**config.mk**
```make
export PLATFORM = ihp-sg13g2
export DESIGN_NAME = stream_rr_arbiter
export DESIGN_NICKNAME = d
export VERILOG_FILES = /design/src/rtl/common_pkg.sv /design/src/rtl/selector_if.sv /design/src/rtl/rr_grant_pick.sv /design/src/rtl/stream_rr_arbiter.sv
export SDC_FILE = /design/constraint.sdc
export NUM_CORES = 1
export LEC_CHECK = 0
export BUFFER_PORTS_ARGS = -buffer_cell sg13g2_buf_2
export CORE_AREA = 30 30 124 127
export CTS_BUF_LIST = sg13g2_buf_8
export DETAILED_ROUTE_END_ITERATION = 12
export DIE_AREA = 0 0 154 157
export PLACE_DENSITY = 0.93
export SLEW_MARGIN = 5
export SYNTH_ARGS = -nofsm -noshare
export SYNTH_HDL_FRONTEND = slang
export SYNTH_SLANG_ARGS = --single-unit
```
**constraint.sdc**
```tcl
create_clock -name clk -period 2.3 [get_ports clk]
set_clock_uncertainty 0.05 [all_clocks]
set_input_delay 0.23 -clock clk [delete_from_list [all_inputs] [get_ports clk]]
set_output_delay 0.23 -clock clk [all_outputs]
set_load 0.01 [all_outputs]
```
**src/rtl/common_pkg.sv**
```systemverilog
// rtl/common_pkg.sv - helpers shared by the arbiter slice
package common_pkg;

  function automatic int ArbSelWidth(input int entries);
    return (entries > 1) ? $clog2(entries) : 1;
  endfunction

  function automatic int wrap_inc(input int idx, input int entries);
    return (idx + 1 >= entries) ? 0 : idx + 1;
  endfunction

endpackage

```
**src/rtl/selector_if.sv**
```systemverilog
// rtl/selector_if.sv - common selector interface with one-hot AND/OR data mux
interface selector_if #(
  parameter type DATA_TYPE = logic [31:0],
  parameter int  ENTRIES   = 4
);

  logic [ENTRIES-1:0] sel_onehot;
  DATA_TYPE           data [ENTRIES];
  DATA_TYPE           y;

  function automatic DATA_TYPE mux(input logic [ENTRIES-1:0] onehot,
                                   input DATA_TYPE d [ENTRIES]);
    logic [$bits(DATA_TYPE)-1:0] acc;
    acc = '0;
    for (int k = 0; k < ENTRIES; k++) begin
      acc = acc | (d[k] & {$bits(DATA_TYPE){onehot[k]}});
    end
    return DATA_TYPE'(acc);
  endfunction

  always_comb y = mux(sel_onehot, data);

endinterface

```
**src/rtl/rr_grant_pick.sv**
```systemverilog
// rtl/rr_grant_pick.sv - round-robin search from ptr, wrapping at ENTRIES
module rr_grant_pick
  import common_pkg::*;
#(
  parameter int ENTRIES     = 4,
  parameter int SelectWidth = 2
) (
  input  logic [ENTRIES-1:0]     req,
  input  logic [SelectWidth-1:0] ptr,
  output logic [ENTRIES-1:0]     grant,
  output logic [SelectWidth-1:0] idx,
  output logic                   any_req
);

  int pos;

  // Walk ENTRIES positions starting at ptr; the first request seen wins.
  always_comb begin
    grant   = '0;
    idx     = '0;
    any_req = 1'b0;
    pos     = int'(ptr);
    for (int k = 0; k < ENTRIES; k++) begin
      if (!any_req && req[pos]) begin
        grant[pos] = 1'b1;
        idx        = SelectWidth'(pos);
        any_req    = 1'b1;
      end
      pos = wrap_inc(pos, ENTRIES);
    end
  end

endmodule

```
**src/rtl/stream_rr_arbiter.sv**
```systemverilog
// rtl/stream_rr_arbiter.sv - N:1 round-robin valid/ready arbiter with registered output
module stream_rr_arbiter
  import common_pkg::*;
#(
  parameter type DATA_TYPE   = logic [31:0],
  parameter int  ENTRIES     = 4,
  localparam int SelectWidth = ArbSelWidth(ENTRIES)
) (
  input  logic                   clk,
  input  logic                   rst_n,
  input  logic [ENTRIES-1:0]     i_valid,
  output logic [ENTRIES-1:0]     o_ready,
  input  DATA_TYPE               i_data [ENTRIES],
  output logic                   o_valid,
  input  logic                   i_ready,
  output DATA_TYPE               o_data,
  output logic [SelectWidth-1:0] o_sel
);

  logic [SelectWidth-1:0] ptr;
  logic [ENTRIES-1:0]     grant;
  logic [SelectWidth-1:0] g;
  logic                   any_req;
  logic                   load_en;

  rr_grant_pick #(
    .ENTRIES     (ENTRIES),
    .SelectWidth (SelectWidth)
  ) u_pick (
    .req     (i_valid),
    .ptr     (ptr),
    .grant   (grant),
    .idx     (g),
    .any_req (any_req)
  );

  selector_if #(.DATA_TYPE(DATA_TYPE), .ENTRIES(ENTRIES)) u_sel ();

  assign u_sel.sel_onehot = grant;
  assign u_sel.data       = i_data;

  assign load_en = !o_valid || i_ready;
  // rst_n gates ready so upstream sees no handshake while reset is held.
  assign o_ready = (load_en && rst_n) ? grant : '0;

  always_ff @(posedge clk or negedge rst_n) begin
    if (!rst_n) begin
      o_valid <= 1'b0;
      o_data  <= '0;
      o_sel   <= '0;
      ptr     <= '0;
    end else if (load_en) begin
      if (any_req) begin
        o_valid <= 1'b1;
        o_data  <= u_sel.y;
        o_sel   <= g;
        ptr     <= SelectWidth'(wrap_inc(int'(g), ENTRIES));
      end else begin
        o_valid <= 1'b0;
      end
    end
  end

endmodule

```
==> results of run 1 <==
==> layout make-up <==
cell class | count | area [µm²]
clock buffer | 9 | 212
clock inverter | 3 | 16.3
fill | 446 | 3030
inverter | 36 | 196
multi-input combinational | 152 | 1710
sequential | 37 | 1810
timing repair buffer | 214 | 1870
==> critical path, stage by stage, from the launching register on <==
cell and delay (ns):
sg13g2_dfrbpq_1 0.23, sg13g2_buf_1 0.19, sg13g2_nand2b_1 0.13, sg13g2_a21oi_1 0.12
sg13g2_nor2_2 0.16, sg13g2_buf_1 0.21, sg13g2_buf_1 0.20, sg13g2_a221oi_1 0.13
sg13g2_a22oi_1 0.11
==> metrics by stage <==
step                hold slack [ns]  cell area, µm²  power (mW)
detailed placement            0.239            5580        1.80
global placement              0.227            5580        1.76
floorplan                     0.237            4170        1.53
finish                        0.222            5810        2.25
global route                  0.214            5810        2.36
CTS                           0.210            5810        2.26
==> sequential cells by signal (all words and copies together), names as in the netlist <==
signal and count:
ptr 2, o_sel 2, o_valid 1, o_data 32
==> synth_stat cells, drive strengths merged <==
library cell / count
a22oi: 64
dfrbpq: 37
inv: 36
a221oi: 32
buf: 24
o21ai: 11
a21oi: 8
nand2: 7
nor2b: 7
nor2: 6
nand2b: 5
nor3: 4
and2: 2
nor4: 2
or2: 2
a21o: 1
mux2: 1
==> path summary, 6_finish.rpt <==
| path | endpoint | slack [ns] |
|---|---|---|
| min in group clk | o_data[5] | 0.22 |
| setup / recovery | o_data[0] | 0.63 |
| hold / removal | o_data[1] | 0.22 |
| max in group asynchronous | o_data[15] | 1.22 |
| setup reg to reg | o_data[0] | 0.63 |
| hold reg to reg | o_data[5] | 0.25 |
==> where the power goes <==
group / total, mW / internal (mW) / switching (mW)
logic: 0.662 / 0.289 / 0.373
registers: 1.13 / 1.07 / 0.0556
clock network: 0.461 / 0.291 / 0.170
==> cell families after synthesis <==
kind of cell	synth area share (%)
AOI/OAI and AO/OA	32.4
buffers and inverters	15.7
DFF	43.5
muxes	0.435
and+or+nand+nor	8.09
==> routing by layer <==
metal	global-route usage (%)	part of all wire (%)	vias up
Metal2	22.1	54	1294
Metal4	0.345	6.2	0
Metal5	0	0	-
Metal3	11.5	39	132
Metal1	-	-	1389
==> impl_metrics.csv, run 1 <==
group,metric,value,unit
placement,place_worst_setup_slack,0.639,ns
routing,metal4_length,940,µm
sta,fanout_violations,0,
worst_setup_path,r2r-start,"ptr[1]",
placement,number_of_buffers_added_on_ports,173,
clocking,cts_tree,"built",
synth,synth_top_cell_area_share,43.5,%
routing,drt_wl_total,15100,µm
clocking,worst_setup_hold_path_clk_slew,0.03,ns
floorplan,core.rowCount,25,
clocking,cts_hold_repair.buffers,0,
floorplan,well_tap_count,0,
finish,n_antenna_cell,0,
synth,synth_cells,249,
clocking,worst_skew_pair_later_pin_latency,0.17,ns
clocking,ctsResizeCount,0,
floorplan,number_of_top_level_pins,174,
routing,antenna_violating_nets_left,0,
floorplan,core-area,8850,µm²
clocking,cts_buffers,9,
global_route,grt_total_usage,8.14,%
worst_setup_path,reg2reg_depth,8,
clocking,cell_at_the_root_of_the_clock_tree,"sg13g2_buf_8",
placement,final_hpwl_dp,13400,µm
pwr,peakVddDrop,5070,µV
worst_setup_path,startpoint_type,"register",
finish,instances_no_fill,451,
sta,hold_viol,0,
routing,routed_wire_length_per_instance,33.5,µm
worst_setup_path,critical_path_required,2.28,ns
sta,timing.fmax,0.600,GHz
sta,final-setup-viol-count,0,
placement,dpl.cell_count,439,
synth,synth_seq_cells,37,
routing,vias,2815,
outcome,status,"finished, final reports clean",
routing,first_pass_iteration_count_of_the_detailed_router,4,
pwr,cell_area_power_density,387,nW/µm²
sta,rsz0062_at_grt,"false",
floorplan,fp.dieArea,24200,µm²
global_route,grt_start_max_net_pins,9,
finish,final_cell_mix,"sg13g2_buf_2, sg13g2_a22oi_1, sg13g2_buf_1, sg13g2_inv_1, sg13g2_dfrbpq_1",
clocking,clockBufferDepth,2,
finish,syn_to_final_growth,39.3,%
global_route,grt_pass1_vias,2797,
synth,synth_cell_types,25,
finish,layout-drive-gt1-share,42.6,%
worst_setup_path,timing_worst_setup_path_type,"reg2reg",
sta,minimum_clock_period,1.67,ns
synth,synth_top_area_cell,"sg13g2_dfrbpq_1",
sta,report.final.slew_viol_count,0,
clocking,ctsHtreeMaxLevel,3,
routing,vias_per_cell,6.24,
routing,routedLengthmetal2,8190,µm
routing,drc,0,
worst_setup_path,cp-end-kind,"register",
pwr,p_leak,233,nW
synth,number_of_warnings_reported_in_the_yosys_synthesis_log,1,
floorplan,die_height,157,µm
synth,synth_seq_area_share,43.5,%
sta,final_critical_path_setup_slack,0.633,ns
finish,layout.core_utilization,65.7,%
placement,routabilityCongestion,0.615,
synth,post_synth_design_cell_area,4170,µm²
synth,syn_nets,384,
routing,drt-initial-drc-count,255,
worst_setup_path,crit_start,"ptr[1]",
finish,layout_commonest_cell,"sg13g2_buf_2",
worst_hold_path,holdCritPathClass,"in2async",
worst_setup_path,path_max_fanout,8,
flow_run,drv.max_cap_violation_count,0,
global_route,antenna_found_initial,0,
floorplan,dieWidth,154,µm
synth,synthesis.area_per_instance,16.8,µm²
sta,timing_worst_slew_pin_value,0.231,ns
synth,synth_area_leaders,"sg13g2_dfrbpq_1, sg13g2_a22oi_1, sg13g2_a221oi_1, sg13g2_buf_8, sg13g2_inv_1",
finish,num-nets-final,585,
worst_setup_path,timing.critical_path.arrival,1.65,ns
routing,metal3_wirelength,5960,µm
sta,relSlewSlack,90.8,%
sta,setup-tns-final,0,ns
floorplan,start_util,47.2,%
clocking,post-cts-setup-buffers,0,
global_route,grt_overflow,0,
clocking,cts.sink_count,37,
sta,finalCritPeriodShare,72.5,%
global_route,first_pass_grt_wire_length,21100,µm
No activity file was read; power rests on OpenSTA's default activity.
==> inputs of run 2 (changes only) <==
--- a/config.mk
+++ b/config.mk
@@ -6,11 +6,11 @@
 export NUM_CORES = 1
 export LEC_CHECK = 0
 export BUFFER_PORTS_ARGS = -buffer_cell sg13g2_buf_2
-export CORE_AREA = 30 30 124 127
+export CORE_AREA = 30 30 128 131
 export CTS_BUF_LIST = sg13g2_buf_8
 export DETAILED_ROUTE_END_ITERATION = 12
-export DIE_AREA = 0 0 154 157
-export PLACE_DENSITY = 0.93
+export DIE_AREA = 0 0 158 161
+export PLACE_DENSITY = 0.87
 export SLEW_MARGIN = 5
 export SYNTH_ARGS = -nofsm -noshare
 export SYNTH_HDL_FRONTEND = slang
==> constraint.sdc (replaced) <==
create_clock -name clk -period 1.7 [get_ports clk]
set_clock_uncertainty 0.05 [all_clocks]
set_input_delay 0.17 -clock clk [delete_from_list [all_inputs] [get_ports clk]]
set_output_delay 0.17 -clock clk [all_outputs]
set_load 0.01 [all_outputs]
==> run 2 against run 1 <==
Flip-flop and latch count is the same. Total power up 36%. Utilization is 4.6 points lower. Clock power rose by 38%. Maximum frequency up 14%. First-iteration DRC count increased by 14%. Sequential power is 35% higher. Highest routed layer unchanged. Via count up 0.39%.
==> impl_metrics.csv, run 2 (synthesis results as in run 1) <==
group,metric,value,unit
sta,finalCritPeriodShare,86.1,%
global_route,antenna_found_initial,0,
worst_hold_path,holdCritPathClass,"in2reg",
finish,largest_register_ffs,32,
worst_setup_path,path_max_fanout,8,
pwr,cell_area_power_density,524,nW/µm²
floorplan,well_tap_count,0,
clocking,ctsResizeCount,0,
worst_setup_path,startpoint_type,"register",
worst_setup_path,timing.critical_path.arrival,1.45,ns
flow_run,drv.max_cap_violation_count,0,
routing,metal4_length,692,µm
pwr,p_leak,269,nW
worst_setup_path,r2r-start,"ptr[1]",
sta,timing.fmax,0.683,GHz
routing,antenna_violating_nets_left,0,
routing,routedLengthmetal2,8240,µm
floorplan,core.rowCount,26,
finish,leading_registers_by_flop_count,"o_data (32), o_sel (2), ptr (2)",
worst_hold_path,worst_hold_startpoint,"i_data[43]",
finish,layout_commonest_cell,"sg13g2_buf_2",
floorplan,die_height,161,µm
worst_setup_path,timing.reg2reg.setup_slack,0.24,ns
sta,minimum_clock_period,1.46,ns
routing,vias,2826,
worst_setup_path,cp-end-kind,"register",
worst_setup_path,delay_contributed_by_the_slowest_stage_of_the_critical_path,0.26,ns
routing,routed_wire_length_per_instance,34.3,µm
routing,drt-initial-drc-count,290,
clocking,cell_at_the_root_of_the_clock_tree,"sg13g2_buf_8",
worst_setup_path,series_of_cell_instances_along_the_critical_path,"buf_1 -> nor2b_1 -> o21ai_1 -> nand2_2 -> buf_2 -> buf_2 -> a22oi_1 -> a22oi_1",
placement,number_of_buffers_added_on_ports,173,
placement,routabilityCongestion,0.613,
clocking,worst_setup_hold_path_clk_slew,0.03,ns
pwr,peakVddDrop,5970,µV
routing,first_pass_iteration_count_of_the_detailed_router,4,
floorplan,number_of_top_level_pins,174,
outcome,status,"finished, final reports clean",
routing,vias_per_cell,6.22,
clocking,cts_buffers,9,
clocking,cts.sink_count,37,
routing,top_layer_used,"Metal4",
sta,rsz0062_at_grt,"false",
floorplan,dieWidth,158,µm
finish,final_cell_mix,"sg13g2_buf_2, sg13g2_a22oi_1, sg13g2_buf_1, sg13g2_inv_1, sg13g2_dfrbpq_1",
global_route,grt_start_max_net_pins,9,
sta,fanout_violations,0,
routing,metal3_wirelength,6630,µm
finish,syn_to_final_growth,40.2,%
sta,setup-tns-final,0,ns
clocking,ctsHtreeMaxLevel,3,
sta,final.hold.worst_slack,0.157,ns
placement,final_hpwl_dp,13500,µm
clocking,cts_tree,"built",
clocking,post-cts-setup-buffers,0,
worst_setup_path,timing_worst_setup_path_type,"reg2reg",
worst_setup_path,critical_path_required,1.69,ns
finish,top_reg_by_flops,"o_data",
finish,n_fill_cell,545,
routing,drc,0,
worst_hold_path,timing.hold.worst_path_depth,3,
sta,timing_worst_slew_pin_value,0.230,ns
clocking,worst_skew_pair_later_pin_latency,0.17,ns
sta,relSlewSlack,90.8,%
worst_setup_path,critPathSlowestCell,"sg13g2_dfrbpq_1",
clocking,clockBufferDepth,2,
global_route,first_pass_grt_wire_length,21800,µm
global_route,grt_overflow,0,
finish,num-nets-final,588,
floorplan,start_util,43.6,%
clocking,cts_hold_repair.buffers,0,
worst_hold_path,hold_end,"o_data[11]",
global_route,grt_total_usage,8.06,%
sta,hold_viol,0,
floorplan,core-area,9580,µm²
routing,drt_wl_total,15600,µm
global_route,grt_pass1_vias,2772,
sta,report.final.slew_viol_count,0,
floorplan,fp.dieArea,25400,µm²
worst_setup_path,reg2reg_depth,8,
finish,layout.core_utilization,61.1,%
worst_setup_path,crit-reg2reg-capture,"o_data[25]",
finish,n_antenna_cell,0,
sta,final-setup-viol-count,0,
finish,layout-drive-gt1-share,43.0,%
==> run 2: cell count changes in the layout (fill, tap and decap cells not counted) <==
| cell | delta |
|---|---|
| sg13g2_buf_4 | +2 |
| sg13g2_buf_2 | +1 |
==> run 2: worst max-delay path, delay by kind of cell (launching register included) <==
family	cells	cell delay (ns)
flops	1	0.26
buf+inv	3	0.47
compound gates	3	0.33
simple gates	2	0.22
==> run 2: worst max path at each step <==
stage | cells after the start | from | to
6_report | 8 | ptr[1] | o_data[25]
5_1_grt | 8 | ptr[1] | o_data[22]
4_1_cts | 8 | ptr[1] | o_data[25]
3_5_place_dp | 9 | i_valid[0] | o_data[23]
3_3_place_gp | 9 | i_valid[0] | o_data[24]
2_1_floorplan | 6 | ptr[1] | o_ready[1]
==> run 2: layout make-up <==
| class | count | area (µm²) | share of cell area (%) |
|---|---|---|---|
| repair buffers | 217 | 1910 | 32.6 |
| flip-flops and latches | 37 | 1810 | 31.0 |
| multi-input cells | 152 | 1710 | 29.2 |
| clock buffers | 9 | 212 | 3.63 |
| clock inverters | 3 | 16.3 | 0.279 |
| inverters | 36 | 196 | 3.35 |
==> run 2: routing by layer <==
layer | GRT usage [%] | up-vias
Metal3 | 11.9 | 104
Metal1 | - | 1398
Metal4 | 0.106 | 0
Metal2 | 21.2 | 1324
Metal5 | 0 | -
==> run 2: report_power, final <==
| group | switching, mW | internal (mW) | total [mW] |
|---|---|---|---|
| combinational | 0.503 | 0.398 | 0.901 |
| sequential | 0.0810 | 1.45 | 1.53 |
| clock | 0.241 | 0.393 | 0.635 |
==> run 2: stage by stage <==
step / cell area [µm²] / worst slack (ns) / power [mW] / instances
2_1_floorplan: 4170 / 0.671 / 2.07 / 249
6_report: 5850 / 0.235 / 3.07 / 454
3_3_place_gp: 5620 / 0.292 / 2.40 / 442
5_1_grt: 5850 / 0.136 / 3.22 / 454
4_1_cts: 5850 / 0.267 / 3.08 / 454
3_5_place_dp: 5620 / 0.228 / 2.44 / 442
==> inputs of run 3 (changes only) <==
--- a/config.mk
+++ b/config.mk
@@ -5,7 +5,7 @@
 export SDC_FILE = /design/constraint.sdc
 export NUM_CORES = 1
 export LEC_CHECK = 0
-export BUFFER_PORTS_ARGS = -buffer_cell sg13g2_buf_2
+export BUFFER_PORTS_ARGS = -buffer_cell sg13g2_buf_1
 export CORE_AREA = 30 30 128 131
 export CTS_BUF_LIST = sg13g2_buf_8
 export DETAILED_ROUTE_END_ITERATION = 12
==> run 3 against run 2 <==
Clock power is 0.9% higher. Cell count is 0.22% higher. Maximum frequency is 0.59% lower. Hold slack got worse by 0.0035 ns. Total power shrank 2.2%. Via count decreased by 2.5%. Die area stayed put. Critical path type unchanged. Critical endpoint is now o_data[22]. Largest power group unchanged.
==> impl_metrics.csv, run 3 (synthesis results as in run 1) <==
group,metric,value,unit
outcome,status,"finished, final reports clean",
placement,placedInstanceArea,5340,µm²
sta,timing_worst_slew_pin_value,0.243,ns
worst_setup_path,timing.reg2reg.setup_slack,0.23,ns
sta,rsz0062_at_grt,"false",
placement,place_worst_setup_slack,0.236,ns
sta,relSlewSlack,90.3,%
clocking,ctsResizeCount,0,
placement,final_hpwl_dp,13200,µm
flow_run,drv.max_cap_violation_count,0,
routing,routedLengthmetal2,8080,µm
sta,final-setup-viol-count,0,
floorplan,die_height,161,µm
global_route,grt_pass1_vias,2796,
clocking,cts_buffers,9,
finish,layout_commonest_cell,"sg13g2_buf_1",
worst_hold_path,holdCritPathClass,"in2reg",
clocking,cts_tree,"built",
finish,layout-drive-gt1-share,5.05,%
worst_setup_path,timing_worst_setup_path_type,"reg2reg",
finish,leading_registers_by_flop_count,"o_data (32), o_sel (2), ptr (2)",
sta,final_critical_path_setup_slack,0.227,ns
placement,number_of_buffers_added_on_ports,173,
clocking,cell_at_the_root_of_the_clock_tree,"sg13g2_buf_8",
pwr,cell_area_power_density,539,nW/µm²
finish,n_fill_cell,546,
routing,antenna_violating_nets_left,0,
pwr,total_power,3.00,mW
global_route,antenna_found_initial,0,
routing,routed_wire_length_per_instance,33.2,µm
worst_setup_path,cp-end-kind,"register",
sta,minimum_clock_period,1.47,ns
finish,syn_to_final_growth,33.5,%
finish,design_area,5570,µm²
worst_hold_path,timing.hold.worst_path_depth,3,
finish,top_reg_by_flops,"o_data",
floorplan,start_util,43.6,%
routing,vias,2754,
floorplan,core-area,9580,µm²
routing,first_pass_iteration_count_of_the_detailed_router,4,
clocking,post-cts-setup-buffers,0,
floorplan,well_tap_count,0,
clocking,clockBufferDepth,2,
routing,drc,0,
floorplan,fp.dieArea,25400,µm²
sta,report.final.slew_viol_count,0,
floorplan,dieWidth,158,µm
worst_setup_path,reg2reg_depth,8,
sta,setup-tns-final,0,ns
clocking,worst_skew_pair_later_pin_latency,0.17,ns
routing,metal4_length,508,µm
routing,drt-initial-drc-count,206,
sta,fanout_violations,0,
clocking,ctsHtreeMaxLevel,3,
finish,final_cell_mix,"sg13g2_buf_1, sg13g2_a22oi_1, sg13g2_inv_1, sg13g2_dfrbpq_1, sg13g2_a221oi_1",
clocking,worst_setup_hold_path_clk_slew,0.03,ns
routing,vias_per_cell,6.05,
routing,metal3_wirelength,6530,µm
routing,drt_wl_total,15100,µm
sta,final.hold.worst_slack,0.153,ns
global_route,grt_overflow,0,
floorplan,core.rowCount,26,
worst_setup_path,startpoint_type,"register",
sta,timing.fmax,0.679,GHz
placement,routabilityCongestion,0.610,
global_route,grt_start_max_net_pins,9,
clocking,cts.sink_count,37,
finish,multiInputGateArea,1710,µm²
floorplan,number_of_top_level_pins,174,
sta,finalCritPeriodShare,86.7,%
finish,ff_latch_area,1810,µm²
finish,largest_register_ffs,32,
finish,n_antenna_cell,0,
worst_setup_path,path_max_fanout,8,
global_route,first_pass_grt_wire_length,21000,µm
worst_setup_path,timing.critical_path.arrival,1.46,ns
worst_setup_path,critical_path_required,1.69,ns
pwr,peakVddDrop,6370,µV
finish,num-nets-final,589,
clocking,cts_hold_repair.buffers,0,
sta,hold_viol,0,
global_route,grt_total_usage,7.78,%
pwr,p_leak,278,nW
==> run 3: changes by cell type in the layout (fill, tap and decap cells not counted), sizes merged <==
cell  before  now
buf      226  227
==> run 3: per-stage QoR <==
step           util, %  std cells
2_1_floorplan        -        249
3_3_place_gp      55.8        443
3_5_place_dp      55.8        443
4_1_cts           58.2        455
5_1_grt           58.2        455
6_report          58.2        455
==> run 3: worst max-delay path, cell delays in order, from the launching register on <==
cell             delay [ns]
sg13g2_dfrbpq_1        0.23
sg13g2_buf_1           0.18
sg13g2_inv_1           0.09
sg13g2_o21ai_1         0.13
sg13g2_a21oi_2         0.06
sg13g2_buf_1           0.17
sg13g2_buf_1           0.18
sg13g2_a221oi_1        0.17
sg13g2_a22oi_1         0.08
==> run 3: per-layer routing <==
metal | global-route usage, % | part of all wire, % | up-vias
Metal4 | 0 | 3.4 | 0
Metal2 | 20.0 | 53 | 1271
Metal5 | 0 | 0 | -
Metal1 | - | - | 1397
Metal3 | 11.9 | 43 | 86
==> run 3: power by group <==
part	total, mW	switching, mW	internal (mW)
Combinational	0.829	0.495	0.334
Sequential	1.53	0.0794	1.45
Clock	0.641	0.247	0.393
==> run 3: final timing paths <==
kind	end	start
worst max register to register	o_data[22]	ptr[1]
max in group asynchronous	o_data[11]	rst_n
worst min-delay path	o_data[14]	i_data[46]
min in group asynchronous	o_data[4]	rst_n
worst min register to register	o_sel[1]	o_sel[1]
worst max-delay path	o_data[22]	ptr[1]
==> run 3: layout make-up <==
| cell class | instances | share of cell area [%] |
|---|---|---|
| Inverter | 36 | 3.52 |
| Clock buffer | 9 | 3.81 |
| Multi-Input combinational cell | 152 | 30.7 |
| Timing Repair Buffer | 218 | 29.2 |
| Sequential cell | 37 | 32.5 |
| Clock inverter | 3 | 0.293 |
